`config.mk`:
```
export PLATFORM = ihp-sg13g2
export DESIGN_NAME = adc_serial_rx
export DESIGN_NICKNAME = d
export VERILOG_FILES = /design/src/rtl/adc_serial_rx.sv
export SDC_FILE = /design/constraint.sdc
export NUM_CORES = 1
export LEC_CHECK = 0
export ABC_AREA = 0
export BUFFER_PORTS_ARGS = -buffer_cell sg13g2_buf_4
export CORE_MARGIN = 20
export CORE_UTILIZATION = 30
export DETAILED_ROUTE_END_ITERATION = 10
export SLEW_MARGIN = 20
export SYNTH_ARGS = -nofsm -noshare
export SYNTH_HDL_FRONTEND = slang
export SYNTH_SLANG_ARGS = --single-unit
export TNS_END_PERCENT = 30
```
`constraint.sdc`:
```
create_clock -name clk -period 1.2 [get_ports clk]
set_input_delay 0.12 -clock clk [delete_from_list [all_inputs] [get_ports clk]]
set_output_delay 0.12 -clock clk [all_outputs]
set_load 0.01 [all_outputs]
```
`src/rtl/adc_serial_rx.sv`:
```
// Multi-lane serial ADC receiver: glitch-filtered CS/SCLK, LEAD_W discarded bits, NCH parallel words.
// Optional leading-bit check is enabled by defining ADC_RX_LEADCHK_EN.
module adc_serial_rx #(
   parameter int DATA_W    = 12,
   parameter int LEAD_W    = 4,
   parameter int NCH       = 2,
   parameter int CS_FILT   = 8,
   parameter int SCLK_FILT = 2
) (
   input  logic                  clk,
   input  logic                  rst,
   input  logic [NCH-1:0]        sdata,
   input  logic                  sclk,
   input  logic                  cs,
   input  logic                  rx_en,
   output logic [NCH*DATA_W-1:0] dout,
   output logic                  rx_done_tick,
   output logic                  frame_err,
   output logic                  lead_err
);

   localparam int TOTAL = LEAD_W + DATA_W;
   localparam int CNT_W = $clog2(TOTAL + 1);

   localparam logic [CNT_W-1:0] CNT_LOAD = CNT_W'(TOTAL);
   localparam logic [CNT_W-1:0] CNT_DATA = CNT_W'(DATA_W);
   localparam logic [CNT_W-1:0] CNT_ONE  = CNT_W'(1);

   localparam logic [1:0] ST_IDLE  = 2'd0;
   localparam logic [1:0] ST_SHIFT = 2'd1;
   localparam logic [1:0] ST_DONE  = 2'd2;

   logic [CS_FILT-1:0]   cs_sr;
   logic [SCLK_FILT-1:0] sclk_sr;
   logic                 cs_f, cs_f_d;
   logic                 sclk_f, sclk_f_d;
   logic                 cs_fall, cs_rise, sclk_rise;
   logic [NCH-1:0]       sd_q;

   logic [1:0]           state;
   logic [CNT_W-1:0]     cnt;
   logic [DATA_W-1:0]    shreg    [NCH];
   logic [DATA_W-1:0]    shreg_nx [NCH];
   logic [NCH*DATA_W-1:0] word_nx;

   // Filter output only moves once the whole window agrees; mixed windows hold.
   always_ff @(posedge clk or negedge rst) begin
      if (!rst) begin
         cs_sr    <= '1;
         cs_f     <= 1'b1;
         cs_f_d   <= 1'b1;
         sclk_sr  <= '0;
         sclk_f   <= 1'b0;
         sclk_f_d <= 1'b0;
         sd_q     <= '0;
      end else begin
         cs_sr   <= {cs_sr[CS_FILT-2:0], cs};
         sclk_sr <= {sclk_sr[SCLK_FILT-2:0], sclk};
         if (cs_sr == '1)
            cs_f <= 1'b1;
         else if (cs_sr == '0)
            cs_f <= 1'b0;
         if (sclk_sr == '1)
            sclk_f <= 1'b1;
         else if (sclk_sr == '0)
            sclk_f <= 1'b0;
         cs_f_d   <= cs_f;
         sclk_f_d <= sclk_f;
         sd_q     <= sdata;
      end
   end

   assign cs_fall   = cs_f_d & ~cs_f;
   assign cs_rise   = ~cs_f_d & cs_f;
   assign sclk_rise = ~sclk_f_d & sclk_f;

   always_comb begin
      word_nx = '0;
      for (int unsigned i = 0; i < NCH; i++) begin
         shreg_nx[i] = DATA_W'({shreg[i], sd_q[i]});
         word_nx[i*DATA_W +: DATA_W] = shreg_nx[i];
      end
   end

   always_ff @(posedge clk or negedge rst) begin
      if (!rst) begin
         state        <= ST_IDLE;
         cnt          <= '0;
         dout         <= '0;
         rx_done_tick <= 1'b0;
         frame_err    <= 1'b0;
         for (int unsigned i = 0; i < NCH; i++)
            shreg[i] <= '0;
      end else begin
         rx_done_tick <= 1'b0;
         frame_err    <= 1'b0;
         case (state)
            ST_IDLE: begin
               if (cs_fall && rx_en) begin
                  cnt   <= CNT_LOAD;
                  state <= ST_SHIFT;
                  for (int unsigned i = 0; i < NCH; i++)
                     shreg[i] <= '0;
               end
            end
            ST_SHIFT: begin
               if (sclk_rise) begin
                  if (cnt <= CNT_DATA)
                     for (int unsigned i = 0; i < NCH; i++)
                        shreg[i] <= shreg_nx[i];
                  // A coincident CS rise only counts as an abort if this was not the last bit.
                  if (cnt == CNT_ONE) begin
                     dout         <= word_nx;
                     rx_done_tick <= 1'b1;
                     state        <= ST_DONE;
                  end else if (cs_rise) begin
                     frame_err <= 1'b1;
                     state     <= ST_IDLE;
                  end else begin
                     cnt <= cnt - CNT_ONE;
                  end
               end else if (cs_rise) begin
                  frame_err <= 1'b1;
                  state     <= ST_IDLE;
               end
            end
            ST_DONE: state <= ST_IDLE;
            default: state <= ST_IDLE;
         endcase
      end
   end

`ifdef ADC_RX_LEADCHK_EN
   logic [NCH-1:0] lead_flag;

   always_ff @(posedge clk or negedge rst) begin
      if (!rst) begin
         lead_flag <= '0;
         lead_err  <= 1'b0;
      end else begin
         lead_err <= 1'b0;
         if (state == ST_IDLE && cs_fall && rx_en)
            lead_flag <= '0;
         else if (state == ST_SHIFT && sclk_rise && cnt > CNT_DATA)
            lead_flag <= lead_flag | sd_q;
         if (state == ST_SHIFT && sclk_rise && cnt == CNT_ONE)
            lead_err <= |lead_flag;
      end
   end
`else
   assign lead_err = 1'b0;
`endif

endmodule

```
# After elaboration in Yosys (flattened, before gate mapping)
# Cells that the tools add are included.
# word_totals
regBits,71
input_bits,7
elab_cells,66
# op_classes
n_addsub,1
n_lt_le_gt_ge,1
eq_ne,9
muxes,25
bitwise_logic,6
reduce_logical,10
# op_table
operator,count
23-bit two-way mux,3
23-bit one-hot mux with 2 select lines,1
5-bit two-way mux,4
1-bit two-way mux,11
2-bit != test (second input constant),5
5-bit one-hot mux with 2 select lines,1
8-bit == test (second input constant),1
8-bit zero test,1
2-bit two-way mux,4
2-bit nonzero test,3
5-bit by 1-bit == test with 1-bit output (second input constant),1
5-bit by 4-bit <= comparator with 1-bit output (second input constant),1
5-bit AND reduction,1
5-bit by 1-bit subtractor with 5-bit output (second input constant),1
2-bit zero test,2
2-bit one-hot mux with 2 select lines,1
4-bit AND reduction,1
1-bit AND,3
1-bit inverter,3
3-bit AND reduction,1
2-bit by 1-bit == test with 1-bit output (second input constant),1
2-bit == test (second input constant),1
1-bit logical AND,1

# Logic depth before layout (Yosys ltp)
# Gate-level depths: netlist of the first run.
# depth
word_depth,6
ltp_mapped,7
depth_no_buf,4

# Worst setup path before layout of the first run
# OpenSTA, ideal clock, no wires.
# synth_timing
path_type,register to register
from,register state[1]
to,register dout[14]
arrival_time_ps,895
path_slack_ps,187
stages_incl_launch_ff,8
path_buffers,3
period_less_slack_ps,1013
path_cell_list,dfrbpq_1 -> nand2b_2 -> or2_1 -> buf_4 -> or2_1 -> buf_8 -> buf_16 -> mux2_1
# synth_between
elab_chain_len,2
# synth_rtl
element,line,text
"start, declared",40,logic [1:0] state;
"start signal, assigned",87,state <= ST_IDLE;
"start signal, assigned",101,state <= ST_SHIFT;
"start signal, assigned",115,state <= ST_DONE;
2-bit by 1-bit == test with 1-bit output,97,case (state)
3-bit AND reduction (no line),-,
"end signal, assigned",113,dout <= word_nx;
"end, declared",16,"output logic [NCH*DATA_W-1:0] dout,"
# Every way passes these cells.
# A chain may end at the register's enable or synchronous reset.

# Worst setup path after layout of the first run
# layout_timing
from,register cnt[1]
to,register dout[0]
# layout_between
elab_chain_len,2
# layout_rtl
element,line,text
"start, declared",41,logic [CNT_W-1:0] cnt;
"start signal, assigned",120,cnt <= cnt - CNT_ONE;
5-bit by 1-bit == test with 1-bit output,112,if (cnt == CNT_ONE) begin
3-bit AND reduction (no line),-,
# Every way passes these cells.

==> run_results.csv, run 1 <==
group,metric,value,unit
status,status,"complete, but fails checks",
status,violations,"max-fanout violations",
synth,syn_area,5190,µm²
global_routing,grt_first_pass_wirelength,12500,µm
cts,cts_buffer_depth,2,
setup_path,end_kind,"flop",
setup_path,crit_type,"flop to flop",
cells_and_area,fin_util,36.9,%
die,chipWidth,172,µm
timing,fin_crit,1.16,ns
power,cellLeakagePower,705,nW
drt,wl,7820,µm
die,n_tap_cell,0,
cells_and_area,diodes,0,
timing,finalSetupViolCount,0,
drt,metal4RoutedLength,55,µm
flow_run,drv_cap,0,
setup_path,timing.reg2reg.setup_slack,0.04,ns
timing,rsz0062_at_grt,"true",
timing,tns,0,ns
drt,route.metal3.wl,3680,µm
timing,hold_violations,0,
cells_and_area,fillCellCount,1038,
global_routing,grt_max_degree,17,
drt,drtPass1Iterations,4,
drt,wl_per_cell,24.8,µm
synth,yosysWarningCount,1,
cells_and_area,layout_common_cells,"dfrbpq_1 (71), inv_1 (40), buf_4 (36)",
drt,viasPerCell,5.82,
die,core,16800,µm²
cts,htree_levels,4,
timing,clock_skew,0.00343,ns
global_routing,grt_pass1_vias,1941,
cts,cts_setup_buffers,0,
setup_path,required,1.41,ns
setup_path,start_kind,"flop",
place,place_ws,0.0498,ns
setup_path,crit_fanout,8,
die,io_pins,34,
power,ir_worst_vdd,11.3,mV
cells_and_area,final_common_cell,"dfrbpq_1",
worst_hold_path,hp-class,"primary input to asynchronous set/reset pin",
cells_and_area,drive_above_1_share,19.4,%
setup_path,r2r_start,"cnt[1]",
power,p_total,0.00737,W
timing,relSlewSlack,89.7,%
synth,synth.net_count,241,
drt,drtAntennaViolNets,0,
cells_and_area,syn_to_final_growth,19.6,%
setup_path,cp_data_arrival_time,1.37,ns
die,rows,34,
cts,cts_tree,"done",
cts,root_buffer,"buf_4",
setup_path,rr_endpoint,"dout[0]",
setup_path,crit_end,"dout[0]",
synth,yosysSeqAreaShare,67.0,%
timing,worst_pin_slew,0.258,ns
cts,numClockSinks,71,
synth,synth.distinct_cells,25,
timing,drv_fanout,1,
synth,ys.flop_type,"dfrbpq_1",
cts,clk_pin_slew,0.03,ns
global_routing,grt_overflow,0,
timing,slew_violations,0,
cells_and_area,nets,315,
timing,max_clock_freq,0.861,GHz
die,dieArea,29400,µm²
place,io_buffers,32,
drt,vias,1834,
synth,synth_cells,234,
place,dpl.hpwl,5880,µm
drt,drc,0,
drt,metal2Wirelength,4090,µm
setup_path,crit_start,"cnt[1]",
cells_and_area,seq_area,3480,µm²
setup_path,rr_worst_depth,5,
synth,ys_ff_latch,71,
die,die_h,172,µm
timing,min_period_over_period,96.8,%
global_routing,grt_use_total,3.92,%
die,start_util,30.8,%
drt,first_iter_violations,44,
power,power.density,1190,nW/µm²
global_routing,antenna_found_initial,0,
place,gp_congestion,0.493,
cts,clk_latency,0.33,ns
synth,avgSynthCellArea,22.2,µm²
cts,numCtsBuffers,17,
timing,layout_setup_ws,0.0381,ns
cells_and_area,multi_input_area,1330,µm²
[worst min path at each step]
stage	slack (ns)	to	depth (start not counted)	startpoint
after global placement	0.21	cs_sr[7]	0	cs_sr[6]
after global routing	0.12	dout[14]	2	rst
after floorplan	0.15	sclk_sr[0]	0	sclk
after detailed placement	0.21	cs_sr[7]	0	cs_sr[6]
after CTS	0.13	dout[13]	2	rst
final	0.13	dout[13]	2	rst
[power breakdown]
part / total (W) / internal [W] / switching [W]
combinational: 0.00129 / 0.000725 / 0.000560
clock: 0.00165 / 0.00103 / 0.000628
sequential: 0.00443 / 0.00414 / 0.000298
[cell type report]
type	count	area share, %
inverter	31	2.72
multi-input combinational	119	21.4
timing repair buffer	67	12.7
sequential	71	56.0
tie	1	0.117
clock buffer	17	6.31
clock inverter	9	0.789
[flip-flops by register name, summed over array words and instances (netlist names)]
register	count
cs_f_d	1
sclk_sr	2
cs_f	1
state	2
rx_done_tick	1
dout	24
cnt	5
sclk_f_d	1
sd_q	2
shreg	22
frame_err	1
cs_sr	8
sclk_f	1
[per-stage QoR]
stage	hold slack, ns	area, µm²	std cells
2_1_floorplan	0.152	5190	234
3_3_place_gp	0.208	5700	285
3_5_place_dp	0.207	5700	285
4_1_cts	0.131	6210	315
5_1_grt	0.120	6210	315
6_report	0.134	6210	315
[critical path, stage by stage (launching register included)]
cell,delay [ns]
dfrbpq_1,0.20
nor4_1,0.17
nand2_1,0.14
or2_1,0.24
buf_4,0.16
mux2_1,0.14
[per-layer routing]
metal | GRT usage, % | share of wire, %
Metal2 | 9.34 | 52
Metal3 | 6.62 | 47
Metal5 | 0 | 0
Metal4 | 0 | 0.70
[repair_timing]
item / 4_1_cts / 5_1_grt
endpoints found under the setup margin: 0 / 2
hold buffers: 4 / 0
gates resized for setup: 0 / 1
endpoints found under the hold margin: 4 / 0
[synth_stat cells, types with 2 or more instances]
cell type | number | area, µm²
nand3_1 | 23 | 209
buf_8 | 3 | 70.8
nor4_1 | 4 | 43.5
nor2_1 | 9 | 65.3
inv_1 | 31 | 169
nand2_1 | 4 | 29.0
o21ai_1 | 26 | 236
or2_1 | 4 | 36.3
buf_16 | 2 | 90.7
nand2b_1 | 2 | 18.1
and2_1 | 2 | 18.1
a221oi_1 | 2 | 29.0
a22oi_1 | 4 | 43.4
a21o_1 | 2 | 25.4
mux2_1 | 24 | 435
nor2b_1 | 2 | 18.1
buf_1 | 6 | 43.5
a21oi_1 | 5 | 45.4
dfrbpq_1 | 71 | 3480
nand4_1 | 3 | 32.7
[cell families after synthesis]
logic type	share of synthesized area [%]
AO/OA/AOI/OAI	7.30
buffers and inverters	7.47
flip-flops	67.0
multiplexers	8.38
other	0.140
AND/OR/NAND/NOR	9.75
No activity file was read; power rests on OpenSTA's default activity.
==> run 2: changes to the inputs <==
- ABC_AREA: 0 -> 1
==> run 2 against run 1 <==
  * The run still ends with max-fanout violations unresolved
  * Power is 14% lower
  * Cell count grew 30%
  * Clock power is essentially flat
  * Sequential cell count stayed put
  * Wire length up 5.9%
  * Synthesized area is 6.0% higher
  * Global-route usage barely moved
  * Worst hold slack better by 0.072 ns
  * Core utilization up 0.24 points
  * Register-to-register slack better by 0.06 ns
  * Clock skew fell by 0.0016 ns
==> run_results.csv, run 2 <==
group,metric,value,unit
setup_path,critPathSlowestCell,"dfrbpq_1",
cts,post_cts_hold_buffer_count,6,
power,p_total,0.00633,W
timing,slew_violations,0,
synth,avgSynthCellArea,16.9,µm²
setup_path,end_kind,"flop",
cts,cts_buffer_depth,2,
setup_path,cp_data_arrival_time,1.29,ns
worst_hold_path,hp-class,"flop to flop",
power,switchingPower,0.00134,W
timing,worst_pin_slew,0.230,ns
power,pwr-share-clk,26.5,%
global_routing,globalRoutemetal2Util,9.24,%
power,p_sw_share,21.1,%
timing,finalSetupViolCount,0,
cts,numCtsBuffers,17,
global_routing,grt_pass1_vias,2343,
cts,root_buffer,"buf_4",
die,die_h,175,µm
cts,cts_setup_buffers,0,
drt,drtAntennaViolNets,0,
die,chipWidth,175,µm
setup_path,crit_start,"cnt[0]",
die,rows,35,
timing,relSlewSlack,90.8,%
setup_path,crit_chain,"inv_1, nor2_2, nand3_1, inv_1, nand2_2, buf_2, buf_1, o21ai_1",
drt,drtPass1Iterations,4,
synth,synth_top_area_cell,"dfrbpq_1",
timing,tns,0,ns
die,core,17800,µm²
cells_and_area,nets,408,
global_routing,top_usage_layer,"Metal2",
cts,cts_resized,0,
power,p_seq_share,59.2,%
cts,cts_tree,"done",
drt,first_iter_violations,29,
timing,drv_fanout,1,
status,status,"complete, but fails checks",
die,dieArea,30800,µm²
die,start_util,30.9,%
cells_and_area,multi_input_area,1650,µm²
setup_path,required,1.39,ns
cells_and_area,regMostFlops,"dout",
drt,wl,8280,µm
power,ir_worst_vdd,9.43,mV
setup_path,start_kind,"flop",
global_routing,antenna_found_initial,0,
cells_and_area,largestRegisters,"dout x24, shreg x22, cs_sr x8",
cells_and_area,largest_reg_flops,24,
die,io_pins,34,
setup_path,rr_worst_depth,8,
cts,htree_levels,4,
synth,synth_cells,325,
cells_and_area,final_common_cell,"nand2_1",
global_routing,grt_use_total,3.93,%
cells_and_area,fin_util,37.1,%
drt,viasPerCell,5.31,
setup_path,r2r_start,"cnt[0]",
synth,synth.distinct_cells,26,
cells_and_area,diodes,0,
synth,synth.net_count,332,
setup_path,critPathTopFamily,"buffers and inverters",
synth,yosysWarningCount,1,
synth,ys_ff_latch,71,
setup_path,timing.reg2reg.setup_slack,0.1,ns
global_routing,grt_overflow,0,
global_routing,grtUsagemetal3,6.75,%
synth,yosys.area.top_type_share,63.2,%
synth,ys_top_cells_by_area,"dfrbpq_1 (63%), nand2_1 (12%), nand3_1 (5.1%), o21ai_1 (4.1%), nor2_1 (4.1%)",
power,power_frac_comb,14.4,%
setup_path,cp_num_cells,8,
global_routing,grt_first_pass_wirelength,13600,µm
cells_and_area,syn_to_final_growth,20.3,%
cts,numClockSinks,71,
cells_and_area,layout_common_cells,"nand2_1 (90), dfrbpq_1 (71), inv_1 (43)",
synth,synth_most_common_cell,"nand2_1",
status,violations,"max-fanout violations",
cells_and_area,fillCellCount,1139,
global_routing,grt_max_degree,17,
timing,fin_crit,1.10,ns
cells_and_area,drive_above_1_share,15.4,%
drt,vias,2167,
setup_path,timing.critical_path.buf_inv,4,
power,cellLeakagePower,736,nW
timing,clock_skew,0.00180,ns
synth,ys.flop_type,"dfrbpq_1",
power,power.density,955,nW/µm²
timing,hold_violations,0,
cells_and_area,seq_area,3480,µm²
setup_path,crit_fanout,7,
synth,yosysSeqAreaShare,63.2,%
cts,clk_pin_slew,0.03,ns
setup_path,rr_endpoint,"dout[21]",
place,io_buffers,32,
cells_and_area,final_area,6620,µm²
setup_path,crit_type,"flop to flop",
drt,drc,0,
place,dpl.hpwl,6110,µm
setup_path,critPathMostFrequentCell,"inv_1",
setup_path,crit_end,"dout[21]",
synth,syn_area,5510,µm²
synth,synth_commonest_cells,"nand2_1 (90), dfrbpq_1 (71), inv_1 (34), nand3_1 (31), nor2_1 (31)",
power,p_int,0.00499,W
global_routing,use_metal4,0,%
setup_path,crit_path_max_incr_delay,0.21,ns
worst_hold_path,min_from,"sclk_f",
die,n_tap_cell,0,
place,gp_congestion,0.481,
timing,max_clock_freq,0.906,GHz
flow_run,drv_cap,0,
timing,min_period_over_period,92.0,%
timing,rsz0062_at_grt,"false",
place,placed_cell_area,6090,µm²
cts,clk_latency,0.33,ns
drt,wl_per_cell,20.3,µm
[run 2: power by group through the flow]
stage / Clock [W] / Sequential [W] / Combinational [W]
3_5_place_dp: 0 / 0.00378 / 0.000905
5_1_grt: 0.00180 / 0.00377 / 0.00104
3_3_place_gp: 0 / 0.00377 / 0.000902
6_report: 0.00167 / 0.00375 / 0.000908
2_1_floorplan: 0 / 0.00376 / 0.000583
4_1_cts: 0.00171 / 0.00375 / 0.000921
[run 2: cell families (layout without fill, tap and decap cells)]
kind of cell / after synthesis / in the layout / synth area share (%)
AOI/OAI and AO/OA: 31 / 31 / 5.21
and+or+nand+nor: 171 / 171 / 24.8
buffers and inverters: 51 / 134 / 6.72
DFF: 71 / 71 / 63.2
other: 1 / 1 / 0.132
[run 2: metrics by stage]
step	hold slack (ns)	instances	setup slack, ns
6_report	0.206	408	0.0958
5_1_grt	0.212	408	0.00283
4_1_cts	0.206	408	0.0960
3_5_place_dp	0.196	376	0.134
3_3_place_gp	0.194	376	0.166
2_1_floorplan	0.152	325	0.323
[run 2: final cells by class]
cell class                      count  share of cell area [%]
Sequential cell                    71                    52.5
Multi-Input combinational cell    202                    24.9
Timing Repair Buffer               73                    12.9
Clock buffer                       17                    5.92
Inverter                           35                    2.90
Clock inverter                      9                   0.740
Tie cell                            1                   0.110
[run 2: how the worst min path moves through the flow]
stage                     cells past startpoint          to  slack, ns
after CTS                                     0    sclk_f_d       0.21
final                                         0    sclk_f_d       0.21
after global routing                          0    sclk_f_d       0.21
after floorplan                               0  sclk_sr[0]       0.15
after detailed placement                      0    sclk_f_d       0.20
after global placement                        0    sclk_f_d       0.19
[run 2: layer usage]
| layer | wire length (µm) | vias to the layer above |
|---|---|---|
| Metal5 | 0 | - |
| Metal4 | 16 | 0 |
| Metal3 | 3880 | 4 |
| Metal2 | 4380 | 924 |
| Metal1 | - | 1239 |
==> run 3: changes to the inputs <==
- SLEW_MARGIN: 20 -> 10
- clock period: 1.2 -> 1.35 ns (I/O delays scaled with it)
==> run 3 against run 2 <==
  * The flow still finishes with violations (max-fanout violations)
  * Combinational power decreased by 10%
  * Largest power group unchanged
  * Power down 11%
  * Cell count unchanged
  * Worst hold slack worse by 0.18 ns
  * Core utilization is 0.24 points lower
  * Cell area down 0.66%
  * Sequential power shrank 11%
  * Largest cell class unchanged
  * First-iteration DRC count is 79% higher
==> run_results.csv, run 3 (synthesis results as in run 2) <==
group,metric,value,unit
status,status,"complete, but fails checks",
status,violations,"max-fanout violations",
cts,clk_latency,0.33,ns
global_routing,grt_max_degree,17,
setup_path,timing.reg2reg.setup_slack,0.19,ns
cells_and_area,drive_above_1_share,15.2,%
die,core,17800,µm²
cells_and_area,regMostFlops,"dout",
global_routing,grt_overflow,0,
drt,viasPerCell,5.56,
cells_and_area,syn_to_final_growth,19.5,%
power,pwr-share-clk,26.1,%
timing,rsz0062_at_grt,"false",
timing,hold_violations,0,
cts,cts_tree,"done",
cts,post_cts_hold_buffer_count,4,
power,power.density,851,nW/µm²
cells_and_area,nets,408,
setup_path,required,1.55,ns
drt,vias,2268,
setup_path,critPathTopFamily,"buffers and inverters",
drt,wl_per_cell,20.6,µm
cells_and_area,diodes,0,
global_routing,antenna_found_initial,0,
cts,cts_buffer_depth,2,
power,ir_worst_vdd,18.4,mV
power,power_frac_comb,14.5,%
die,rows,35,
cells_and_area,largestRegisters,"dout x24, shreg x22, cs_sr x8",
setup_path,timing.critical_path.buf_inv,4,
power,p_int,0.00443,W
setup_path,crit_path_max_incr_delay,0.22,ns
timing,worst_pin_slew,0.228,ns
cts,cts_resized,0,
place,place_ws,0.231,ns
cells_and_area,final_common_cell,"nand2_1",
setup_path,crit_type,"flop to flop",
cts,numCtsBuffers,17,
cts,numClockSinks,71,
timing,tns,0,ns
cells_and_area,fillCellCount,1137,
drt,drtPass1Iterations,4,
worst_hold_path,hp-class,"primary input to asynchronous set/reset pin",
setup_path,rr_worst_depth,8,
drt,wl,8390,µm
drt,first_iter_violations,52,
power,switchingPower,0.00117,W
place,io_buffers,32,
global_routing,grt_first_pass_wirelength,13600,µm
drt,drtAntennaViolNets,0,
timing,fin_crit,1.16,ns
drt,drc,0,
setup_path,end_kind,"flop",
power,cellLeakagePower,738,nW
die,dieArea,30800,µm²
global_routing,grt_pass1_vias,2309,
die,chipWidth,175,µm
cells_and_area,largest_reg_flops,24,
timing,finalSetupViolCount,0,
cts,clk_pin_slew,0.03,ns
global_routing,grt_use_total,3.91,%
timing,max_clock_freq,0.863,GHz
timing,drv_fanout,1,
setup_path,cp_data_arrival_time,1.36,ns
setup_path,crit_fanout,8,
die,io_pins,34,
cts,root_buffer,"buf_4",
power,p_seq_share,59.4,%
power,p_sw_share,20.9,%
setup_path,crit_chain,"inv_1, nor2_2, nand3_1, inv_1, nand2_2, buf_1, buf_1, o21ai_1",
cells_and_area,layout_common_cells,"nand2_1 (90), dfrbpq_1 (71), inv_1 (43)",
cts,cts_setup_buffers,0,
flow_run,drv_cap,0,
setup_path,rr_endpoint,"dout[18]",
cts,htree_levels,4,
timing,min_period_over_period,85.8,%
timing,layout_setup_ws,0.191,ns
setup_path,r2r_start,"cnt[0]",
die,start_util,30.9,%
setup_path,critPathSlowestCell,"dfrbpq_1",
place,dpl.hpwl,6140,µm
timing,slew_violations,0,
die,die_h,175,µm
place,gp_congestion,0.479,
timing,relSlewSlack,90.9,%
setup_path,start_kind,"flop",
timing,clock_skew,0.00413,ns
die,n_tap_cell,0,
## run 3: cell types whose count changed in the layout (fill, tap and decap cells not counted), sizes merged
cell         delta
buf             +2
dlygate4sd3     -2
## run 3: final cells by class
cell class / instances / area [µm²] / share of cell area (%)
clock buffer: 17 / 392 / 5.96
clock inverter: 9 / 49.0 / 0.744
inverter: 35 / 192 / 2.92
multi-input combinational: 202 / 1650 / 25.1
sequential: 71 / 3480 / 52.9
tie: 1 / 7.26 / 0.110
timing repair buffer: 73 / 811 / 12.3
## run 3: per-stage QoR
step	util [%]	cell area, µm²	hold WS (ns)	total power (W)	cells
3_5_place_dp	34.0	6070	0.198	0.00417	378
5_1_grt	36.9	6580	0.00659	0.00586	408
3_3_place_gp	34.0	6070	0.195	0.00415	378
4_1_cts	36.9	6580	0.00871	0.00567	408
6_report	36.9	6580	0.0207	0.00560	408
2_1_floorplan	-	5510	0.167	0.00386	325
## run 3: worst max-delay path by stage
stage | from | slack [ns] | end | cells past startpoint
floorplan | state[0] | 0.47 | shreg[17] | 7
CTS | cnt[0] | 0.19 | dout[20] | 8
global route | cnt[0] | 0.08 | dout[17] | 8
global placement | state[0] | 0.25 | cnt[3] | 7
detailed placement | cnt[3] | 0.23 | dout[20] | 7
finish | cnt[0] | 0.19 | dout[18] | 8
## run 3: routing by layer
| metal | track usage [%] | vias to the layer above | wire (µm) |
|---|---|---|---|
| Metal5 | 0 | - | 0 |
| Metal4 | 0 | 0 | 256 |
| Metal3 | 7.04 | 42 | 4020 |
| Metal2 | 8.76 | 980 | 4110 |
| Metal1 | - | 1246 | - |
## run 3: power by group through the flow
stage                     sequential [W]  clock [W]  combinational [W]
after floorplan                  0.00335          0           0.000518
after global placement           0.00335          0           0.000801
after detailed placement         0.00336          0           0.000810
after CTS                        0.00333    0.00151           0.000827
after global routing             0.00335    0.00159           0.000920
final                            0.00333    0.00146           0.000813
## run 3: worst reg2reg max path: cells and delay by family, from the launching register on
| kind | cells | stage delay (ns) |
|---|---|---|
| buffers and inverters | 4 | 0.43 |
| AND/OR/NAND/NOR | 3 | 0.28 |
| flip-flops | 1 | 0.22 |
| AO/OA/AOI/OAI | 1 | 0.10 |
